--- config.mk ---
export PLATFORM = ihp-sg13g2
export DESIGN_NAME = snoop_bus_arbiter
export DESIGN_NICKNAME = d
export VERILOG_FILES = /design/src/rtl/snoop_bus_pkg.sv /design/src/rtl/snoop_bus_arbiter_rr_arbiter.sv /design/src/rtl/snoop_bus_arbiter.sv
export SDC_FILE = /design/constraint.sdc
export NUM_CORES = 1
export LEC_CHECK = 0
export BUFFER_PORTS_ARGS = -buffer_cell sg13g2_buf_2
export CAP_MARGIN = 10
export CORE_MARGIN = 25
export CORE_UTILIZATION = 23
export DETAILED_ROUTE_END_ITERATION = 12
export GPL_TIMING_DRIVEN = 1
export SLEW_MARGIN = 20
export SYNTH_ARGS = -nofsm -noshare
export SYNTH_HDL_FRONTEND = slang
export SYNTH_SLANG_ARGS = --single-unit
--- constraint.sdc ---
create_clock -name clock_i -period 1.12 [get_ports clock_i]
set_input_delay 0.224 -clock clock_i [delete_from_list [all_inputs] [get_ports clock_i]]
set_output_delay 0.224 -clock clock_i [all_outputs]
set_load 0.01 [all_outputs]
--- src/rtl/snoop_bus_pkg.sv ---
// rtl/snoop_bus_pkg.sv - shared encodings for the snooping bus arbiter
package snoop_bus_pkg;

  localparam int IDX_W = 2;

  typedef enum logic [1:0] {
    WRITE_MISS = 2'b00,
    READ_MISS  = 2'b01,
    INVALIDATE = 2'b10,
    WRITE_BACK = 2'b11
  } bus_msg_e;

  typedef enum logic [2:0] {
    IDLE    = 3'd0,
    BCAST   = 3'd1,
    COLLECT = 3'd2,
    MEM_RD  = 3'd3,
    MEM_WR  = 3'd4,
    DONE    = 3'd5
  } bus_state_e;

  typedef enum logic [1:0] {
    INVALID   = 2'b00,
    SHARED    = 2'b01,
    EXCLUSIVE = 2'b10,
    MODIFIED  = 2'b11
  } blk_state_e;

  function automatic logic more_than_one(input logic [31:0] v);
    return (v & (v - 32'd1)) != 32'd0;
  endfunction

endpackage

--- src/rtl/snoop_bus_arbiter_rr_arbiter.sv ---
// rtl/snoop_bus_arbiter_rr_arbiter.sv - round-robin one-hot grant, pointer moves on accept
module rr_arbiter
  import snoop_bus_pkg::*;
#(
  parameter int N     = 3,
  parameter int PIDX_W = IDX_W
) (
  input  logic              clock_i,
  input  logic              reset_n_i,
  input  logic [N-1:0]      req_i,
  input  logic              accept_i,
  output logic [N-1:0]      grant_o,
  output logic [PIDX_W-1:0] idx_o
);

  logic [PIDX_W-1:0] ptr_q;
  logic [PIDX_W-1:0] cand;
  logic              found;

  // Search starts just past the last winner so every requester gets a turn.
  always_comb begin
    grant_o = '0;
    idx_o   = '0;
    found   = 1'b0;
    cand    = '0;
    for (int i = 1; i <= N; i++) begin
      cand = PIDX_W'((int'(ptr_q) + i) % N);
      if (!found && req_i[cand]) begin
        found         = 1'b1;
        grant_o[cand] = 1'b1;
        idx_o         = cand;
      end
    end
  end

  always_ff @(posedge clock_i or negedge reset_n_i) begin
    if (!reset_n_i) begin
      ptr_q <= PIDX_W'(N - 1);
    end else if (accept_i && found) begin
      ptr_q <= idx_o;
    end
  end

endmodule

--- src/rtl/snoop_bus_arbiter.sv ---
// rtl/snoop_bus_arbiter.sv - serialises cache bus requests: broadcast, snoop collect, memory, done
module snoop_bus_arbiter
  import snoop_bus_pkg::*;
#(
  parameter int N_CACHES      = 3,
  parameter int ADDR_W        = 4,
  parameter int SNOOP_TIMEOUT = 8
) (
  input  logic                       clock_i,
  input  logic                       reset_n_i,
  input  logic [N_CACHES-1:0]        req_valid_i,
  input  logic [2*N_CACHES-1:0]      req_msg_i,
  input  logic [ADDR_W*N_CACHES-1:0] req_addr_i,
  output logic [N_CACHES-1:0]        req_accept_o,
  output logic                       bcast_valid_o,
  output logic [1:0]                 bcast_msg_o,
  output logic [ADDR_W-1:0]          bcast_addr_o,
  output logic [1:0]                 bcast_src_o,
  output logic [N_CACHES-1:0]        bcast_focus_o,
  input  logic [N_CACHES-1:0]        snoop_ack_i,
  input  logic [N_CACHES-1:0]        snoop_wb_i,
  output logic                       mem_valid_o,
  output logic                       mem_we_o,
  output logic [ADDR_W-1:0]          mem_addr_o,
  input  logic                       mem_ready_i,
  output logic                       done_valid_o,
  output logic [1:0]                 done_src_o,
  output logic                       done_wb_o,
  output logic                       done_err_o
);

  localparam int CNT_W = $clog2(SNOOP_TIMEOUT) + 1;
  localparam logic [CNT_W-1:0] CNT_LAST = CNT_W'(SNOOP_TIMEOUT - 1);

  bus_state_e          state_q;
  logic [1:0]          msg_q;
  logic [ADDR_W-1:0]   addr_q;
  logic [1:0]          src_q;
  logic [N_CACHES-1:0] focus_q, ack_q, wb_q;
  logic [CNT_W-1:0]    cnt_q;
  logic                bcast_valid_q, mem_valid_q, mem_we_q;
  logic                done_valid_q, done_wb_q, done_err_q;

  logic [N_CACHES-1:0] grant;
  logic [1:0]          gnt_idx;
  logic [1:0]          sel_msg;
  logic [ADDR_W-1:0]   sel_addr;
  logic [N_CACHES-1:0] ack_d, wb_d;
  logic                all_acked;

  rr_arbiter #(.N(N_CACHES), .PIDX_W(2)) u_rr (
    .clock_i   (clock_i),
    .reset_n_i (reset_n_i),
    .req_i     (req_valid_i),
    .accept_i  (state_q == IDLE),
    .grant_o   (grant),
    .idx_o     (gnt_idx)
  );

  always_comb begin
    sel_msg  = '0;
    sel_addr = '0;
    for (int i = 0; i < N_CACHES; i++) begin
      if (grant[i]) begin
        sel_msg  = req_msg_i[2*i +: 2];
        sel_addr = req_addr_i[ADDR_W*i +: ADDR_W];
      end
    end
  end

  // Include this cycle's responses so the last ack completes without an extra cycle.
  assign ack_d     = ack_q | (snoop_ack_i & focus_q);
  assign wb_d      = wb_q | (snoop_wb_i & focus_q);
  assign all_acked = (ack_d == focus_q);

  always_ff @(posedge clock_i or negedge reset_n_i) begin
    if (!reset_n_i) begin
      state_q       <= IDLE;
      msg_q         <= '0;
      addr_q        <= '0;
      src_q         <= '0;
      focus_q       <= '0;
      ack_q         <= '0;
      wb_q          <= '0;
      cnt_q         <= '0;
      bcast_valid_q <= 1'b0;
      mem_valid_q   <= 1'b0;
      mem_we_q      <= 1'b0;
      done_valid_q  <= 1'b0;
      done_wb_q     <= 1'b0;
      done_err_q    <= 1'b0;
    end else begin
      bcast_valid_q <= 1'b0;
      done_valid_q  <= 1'b0;
      case (state_q)
        IDLE: begin
          if (|req_valid_i) begin
            msg_q         <= sel_msg;
            addr_q        <= sel_addr;
            src_q         <= gnt_idx;
            focus_q       <= ~grant;
            bcast_valid_q <= 1'b1;
            state_q       <= BCAST;
          end
        end
        BCAST: begin
          ack_q      <= '0;
          wb_q       <= '0;
          cnt_q      <= '0;
          done_wb_q  <= 1'b0;
          done_err_q <= 1'b0;
          if (msg_q == WRITE_BACK) begin
            mem_valid_q <= 1'b1;
            mem_we_q    <= 1'b1;
            state_q     <= MEM_WR;
          end else begin
            state_q <= COLLECT;
          end
        end
        COLLECT: begin
          ack_q <= ack_d;
          wb_q  <= wb_d;
          cnt_q <= cnt_q + CNT_W'(1);
          if (all_acked) begin
            if (more_than_one(32'(wb_d))) begin
              done_err_q   <= 1'b1;
              done_valid_q <= 1'b1;
              state_q      <= DONE;
            end else if (|wb_d) begin
              done_wb_q   <= 1'b1;
              mem_valid_q <= 1'b1;
              mem_we_q    <= 1'b1;
              state_q     <= MEM_WR;
            end else if (msg_q == INVALIDATE) begin
              done_valid_q <= 1'b1;
              state_q      <= DONE;
            end else begin
              mem_valid_q <= 1'b1;
              mem_we_q    <= 1'b0;
              state_q     <= MEM_RD;
            end
          end else if (cnt_q == CNT_LAST) begin
            done_err_q   <= 1'b1;
            done_valid_q <= 1'b1;
            state_q      <= DONE;
          end
        end
        MEM_RD, MEM_WR: begin
          if (mem_ready_i) begin
            mem_valid_q  <= 1'b0;
            mem_we_q     <= 1'b0;
            done_valid_q <= 1'b1;
            state_q      <= DONE;
          end
        end
        DONE:    state_q <= IDLE;
        default: state_q <= IDLE;
      endcase
    end
  end

  assign req_accept_o  = (state_q == IDLE) ? grant : '0;
  assign bcast_valid_o = bcast_valid_q;
  assign bcast_msg_o   = msg_q;
  assign bcast_addr_o  = addr_q;
  assign bcast_src_o   = src_q;
  assign bcast_focus_o = focus_q;
  assign mem_valid_o   = mem_valid_q;
  assign mem_we_o      = mem_we_q;
  assign mem_addr_o    = addr_q;
  assign done_valid_o  = done_valid_q;
  assign done_src_o    = src_q;
  assign done_wb_o     = done_wb_q;
  assign done_err_o    = done_err_q;

endmodule

==> impl_metrics.toml, run 1 <==
[run_status]
status = "finished with violations"
violations = "negative setup slack"

[floorplanning]
dieHeight_um = 166
io_pins = 56
core-area_um2 = 13000
n_tap_cell = 0
fp.dieW_um = 166
die-area_um2 = 27400
start_util = 0.236
row_count = 30

[setup_path]
r2r_slack_ns = -0.04
worstPathArrival_ns = 1.25
end_kind = "flip-flop"
cp.required_ns = 1.22
critPathKind = "reg -> reg"
slowest_delay_ns = 0.24
crit_slowest_cell = "or4_1"
cp_cell_sequence = "inv_4 > a221oi_1 > nand3_1 > buf_4 > or4_1 > a21oi_2 > o21ai_1"
startpoint_type = "flip-flop"
crit_fanout = 4

[yosys]
synth_cell_types = 26
yosys_warnings = 1
ys_seq_elements = 31
ys_seq_area_frac = 0.494
postSynthAreaPerCell_um2 = 14.9
syn_inst = 206
ys.flop_type = "dfrbpq_1"
syn_area_um2 = 3080
synth_nets = 236

[sta]
whs_ns = 0.208
finalSetupViolations = 5
slew_violations = 0
hold_viol = 0
drv_fanout = 0
worst_pin_slew_ns = 0.208
clock_skew_ns = 0.00502
period_needed_ns = 1.16
relSlewSlack = 0.917
fmax_ghz = 0.865
fin_crit_sh = 1.03
timing.final.ws_setup_ns = -0.0359
rsz0062_at_grt = "yes"

[route]
highest_layer = "Metal4"
metal2_length_um = 4040
routed-wl-metal4_um = 225
antenna_left = 0
avgRoutedWirePerCell_um = 25.3
vias = 1808
first_pass_iters = 4
wirelength_um = 8130
dr_wl_metal3_um = 3870
route.detailed.drc = 0
initialDrtViolationCount = 96
avgViaCountPerCell = 5.61

[clocking]
clkSinkCount = 31
clk_pin_slew_worst_paths_ns = 0.04
hold_buffers = 0
cts_tree = "done"
clkLatencyLatePin_ns = 0.22
htreeDepth = 3
clockRootBuffer = "buf_4"
cts.path.max_buffers = 2
cts_made_buffers = 9

[hold_path]
min_path_type = "in -> reg"

[placement]
place_hpwl_um = 6400
post_dp_cell_area_um2 = 3750
numPortBuffers = 55
place.gp.congestion = 0.557
dp_cells = 285

[global_routing]
antenna_found_initial = 0
grt_overflow = 0
grt_pass1_vias = 1849
grt_util_all_layers = 0.0390
grt_pass1_wl_um = 12100
grt_max_degree = 9

[cells_and_area]
final_cells = 322
nets = 353
fin_area_um2 = 4210
antenna_cells = 0
drive_gt1_frac = 0.311
area_delta_synth_final_pct = 36.9

[power_and_ir_drop]
leakage_uw = 0.565
ir_worst_vdd_uv = 10800
power_density_nw_per_um2 = 1190

[run]
maxCapViolations = 0
through the flow:
step / TNS, ns / total power [uW] / worst slack, ns / utilization
after global placement: -0.109 / 4120 / -0.0304 / 0.289
after detailed placement: -0.263 / 4160 / -0.0793 / 0.289
final: -0.0879 / 5020 / -0.0359 / 0.324
after global routing: -0.698 / 5360 / -0.101 / 0.324
after CTS: -0.0218 / 4820 / -0.0121 / 0.310
after floorplan: 0 / 3370 / 0.00707 / -
kinds of logic after synthesis:
logic type / count (synthesis) / synth area share
compound gates: 73 / 0.239
simple gates: 68 / 0.194
buf+inv: 33 / 0.0684
flops: 31 / 0.494
xor+xnor: 1 / 0.00472
worst paths after layout:
kind	from	to	cells past startpoint
hold reg to reg	done_wb_o	done_wb_o	2
setup / recovery	bcast_focus_o[1]	mem_valid_o	7
max in group asynchronous	reset_n_i	bcast_msg_o[1]	2
hold / removal	snoop_wb_i[1]	wb_q[1]	3
setup reg to reg	bcast_focus_o[1]	mem_valid_o	7
min in group asynchronous	reset_n_i	bcast_src_o[0]	1
cell usage after synthesis, types with 2 or more instances:
cell / n / area (um2)
a21oi_1: 32 / 290
nor4_1: 3 / 32.7
or2_1: 2 / 18.1
dfrbpq_1: 31 / 1520
o21ai_1: 19 / 172
nor2_1: 13 / 94.3
nand2_1: 14 / 102
a21o_1: 11 / 140
nor2b_1: 5 / 45.4
nand2b_1: 7 / 63.5
a22oi_1: 7 / 75.9
nor3_1: 4 / 36.3
a221oi_1: 3 / 43.5
buf_1: 10 / 72.6
inv_1: 20 / 109
and2_1: 5 / 45.4
buf_2: 2 / 18.1
nand3_1: 10 / 90.7
state kept, by name, summed over array words and instances, names as in the netlist:
signal         flops
ack_q              3
bcast_addr_o       4
bcast_focus_o      3
bcast_msg_o        2
bcast_src_o        2
bcast_valid_o      1
cnt_q              4
done_err_o         1
done_valid_o       1
done_wb_o          1
mem_valid_o        1
mem_we_o           1
state_q            3
u_rr.ptr_q         1
wb_q               3
final cells by class:
type	instances	area (um2)
inverter	21	120
clock inverter	1	5.44
multi-input combinational	142	1420
sequential	31	1530
timing repair buffer	118	1010
clock buffer	9	131
fill	898	8800
repair_timing:
item	4_1_cts	5_1_grt
pin swaps	5	14
setup buffers	13	18
setup endpoints to repair	7	19
gates resized for setup	12	16
worst max-delay path, delay by kind of cell, from the launching register on:
| family | cells | cell delay (ns) |
|---|---|---|
| compound gates | 3 | 0.32 |
| buf+inv | 2 | 0.14 |
| simple gates | 2 | 0.37 |
| flops | 1 | 0.21 |
where the power goes:
| part | internal, uW | switching (uW) |
|---|---|---|
| Clock | 296 | 248 |
| Combinational | 986 | 1090 |
| Sequential | 2160 | 241 |
cell usage in the layout, fill, tap and decap left out:
| cell | n |
|---|---|
| a21oi_1 | 27 |
| nor2_1 | 9 |
| and2_1 | 3 |
| nand3b_1 | 1 |
| nor3_1 | 2 |
| a21oi_2 | 6 |
| nor4_1 | 3 |
| nand3_1 | 10 |
| a21o_1 | 11 |
| xnor2_1 | 1 |
| buf_1 | 53 |
| and2_2 | 2 |
| nand2_2 | 2 |
| inv_1 | 21 |
| o21ai_1 | 19 |
| and3_1 | 1 |
| buf_8 | 2 |
| nand2b_1 | 6 |
| dfrbpq_2 | 7 |
| or2_1 | 2 |
| nand2b_2 | 1 |
| nand2_1 | 13 |
| buf_4 | 10 |
| nor2_2 | 4 |
| nor2b_1 | 5 |
| inv_4 | 1 |
| a22oi_1 | 7 |
| buf_2 | 62 |
| nor3_2 | 3 |
| a221oi_1 | 3 |
| or4_1 | 1 |
| dfrbpq_1 | 24 |
routing by layer:
| layer | up-vias | GRT usage |
|---|---|---|
| Metal5 | - | 0 |
| Metal4 | 0 | 0 |
| Metal3 | 33 | 0.0679 |
| Metal2 | 804 | 0.0904 |
| Metal1 | 971 | - |
No activity file was read; power rests on OpenSTA's default activity.
==> run 2, diff against run 1 <==
--- a/config.mk
+++ b/config.mk
@@ -5,12 +5,14 @@
 export SDC_FILE = /design/constraint.sdc
 export NUM_CORES = 1
 export LEC_CHECK = 0
+export ABC_CLOCK_PERIOD_IN_PS = 1120
 export BUFFER_PORTS_ARGS = -buffer_cell sg13g2_buf_2
 export CAP_MARGIN = 10
 export CORE_MARGIN = 25
 export CORE_UTILIZATION = 23
 export DETAILED_ROUTE_END_ITERATION = 12
 export GPL_TIMING_DRIVEN = 1
+export PLACE_DENSITY_LB_ADDON = 0.05
 export SLEW_MARGIN = 20
 export SYNTH_ARGS = -nofsm -noshare
 export SYNTH_HDL_FRONTEND = slang
==> run 2 against run 1 <==
Effect of this change:
- largest power group unchanged
- critical path depth decreased by 2
- the flow still finishes with violations (negative setup slack)
- worst setup slack improved by 0.027 ns
- critical endpoint is now req_accept_o[0]
- clock skew increased by 0.00068 ns
==> impl_metrics.toml, run 2 (synthesis gave the netlist of run 1 again) <==
[run_status]
status = "finished with violations"
violations = "negative setup slack"

[floorplanning]
io_pins = 56
start_util = 0.236
dieHeight_um = 166
fp.dieW_um = 166
core-area_um2 = 13000
die-area_um2 = 27400
row_count = 30
n_tap_cell = 0

[cells_and_area]
drive_gt1_frac = 0.315
antenna_cells = 0
area_delta_synth_final_pct = 36.0
layout_common_cells = "61 x buf_2, 47 x buf_1, 27 x a21oi_1"
final_common_cell = "buf_2"
final_cells = 317
final_core_util = 0.322
nets = 348
num-fill-cells = 913

[clocking]
cts_made_buffers = 9
cts.path.max_buffers = 2
clkSinkCount = 31
hold_buffers = 0
clk_pin_slew_worst_paths_ns = 0.04
clkLatencyLatePin_ns = 0.22
htreeDepth = 3
cts_tree = "done"
clockRootBuffer = "buf_4"

[setup_path]
slowest_delay_ns = 0.20
reg2reg_depth = 8
worstPathArrival_ns = 0.90
crit_buf_inv = 1
cp.required_ns = 0.90
crit_family = "compound AO/OA/AOI/OAI gates"
r2r_start = "bcast_focus_o[1]"
critPathKind = "reg -> out"
startpoint_type = "flip-flop"
crit_fanout = 3
end_kind = "output pin"
r2r_slack_ns = 0.03
cp_cell_sequence = "nand2_2 > a21o_1 > a21oi_2 > and2_1 > buf_2"
reg2reg_to = "state_q[2]"
path_depth = 5
crit_slowest_cell = "dfrbpq_2"

[global_routing]
grt_pass1_wl_um = 13000
top_usage_layer = "Metal2"
grt_pass1_vias = 1945
use_metal3 = 0.0735
grt_overflow = 0
antenna_found_initial = 0
grt_util_metal4 = 0
grt_max_degree = 9
use_metal2 = 0.101
grt_util_all_layers = 0.0430

[power_and_ir_drop]
p_int_uw = 3390
power_switching_uw = 1550
sw_frac_of_total = 0.314
clkPwrFrac = 0.113
ir_worst_vdd_uv = 11300
leakage_uw = 0.563
p_total_uw = 4940
comb_power_share = 0.409
power_density_nw_per_um2 = 1180
seq_power_share = 0.478

[sta]
relSlewSlack = 0.920
whs_ns = 0.209
slew_violations = 0
rsz0062_at_grt = "yes"
fin_crit_sh = 1.01
timing.final.ws_setup_ns = -0.00868
clock_skew_ns = 0.00570
drv_fanout = 0
tns_ns = -0.00868
fmax_ghz = 0.886
hold_viol = 0
finalSetupViolations = 1
worst_pin_slew_ns = 0.201
period_needed_ns = 1.13

[placement]
place.gp.congestion = 0.546
dp_cells = 297
place_hpwl_um = 6810
numPortBuffers = 55

[run]
maxCapViolations = 0

[hold_path]
min_path_type = "in -> reg"
worstHoldStart = "snoop_ack_i[0]"
whs_path_depth = 3
min_to = "ack_q[0]"

[route]
first_pass_iters = 4
antenna_left = 0
avgRoutedWirePerCell_um = 26.5
route.detailed.drc = 0
initialDrtViolationCount = 57
avgViaCountPerCell = 5.60
wirelength_um = 8390
vias = 1774
-- run 2: cell types whose count changed in the layout (fill, tap and decap cells not counted) --
cell / previous run / this run
buf_1: 53 / 47
buf_2: 62 / 61
buf_4: 10 / 12
dfrbpq_1: 24 / 25
dfrbpq_2: 7 / 6
nand2_1: 13 / 12
nand2_2: 2 / 3
nand2b_1: 6 / 7
nand2b_2: 1 / 0
-- run 2: layout make-up --
| type | count | area [um2] | area share |
|---|---|---|---|
| repair buffers | 113 | 985 | 0.235 |
| clock buffers | 9 | 131 | 0.0312 |
| flip-flops and latches | 31 | 1530 | 0.366 |
| inverters | 21 | 120 | 0.0286 |
| clock inverters | 1 | 5.44 | 0.00130 |
| multi-input cells | 142 | 1410 | 0.338 |
-- run 2: through the flow --
stage	cell area [um2]	worst slack (ns)
after floorplan	3080	0.00707
after global placement	3890	-0.0441
after detailed placement	3890	-0.0923
after CTS	4140	-0.0926
after global routing	4180	-0.110
final	4180	-0.00868
-- run 2: power groups by stage --
stage	clock network (uW)	logic [uW]	registers (uW)
after floorplan	0	992	2380
after global placement	0	1980	2350
after detailed placement	0	1960	2340
after CTS	583	2010	2360
after global routing	633	2300	2410
final	560	2020	2360
-- run 2: layer usage --
layer	wire length (um)	vias to the layer above	share of wire
Metal5	0	-	0
Metal1	-	958	-
Metal4	20	0	0.0024
Metal2	4350	811	0.52
Metal3	4020	5	0.48
-- run 2: worst max-delay path by stage --
stage / startpoint / endpoint / slack (ns)
after floorplan: bcast_focus_o[1] / mem_valid_o / 0.007
after global placement: snoop_wb_i[2] / done_valid_o / -0.04
after detailed placement: snoop_wb_i[2] / done_valid_o / -0.09
after CTS: bcast_src_o[0] / req_accept_o[0] / -0.09
after global routing: u_rr.ptr_q[1] / req_accept_o[0] / -0.11
final: u_rr.ptr_q[1] / req_accept_o[0] / -0.009
-- run 2: timing repair --
| action | 4_1_cts | 5_1_grt |
|---|---|---|
| resized for setup | 14 | 11 |
| setup buffers | 8 | 5 |
| gates cloned | 0 | 0 |
| setup endpoints to repair | 7 | 23 |
| pin swaps | 6 | 21 |
-- run 2: worst min-delay path, stage by stage --
cell and delay, ns:
buf_2 0.06, nand3_1 0.04, a21oi_1 0.06
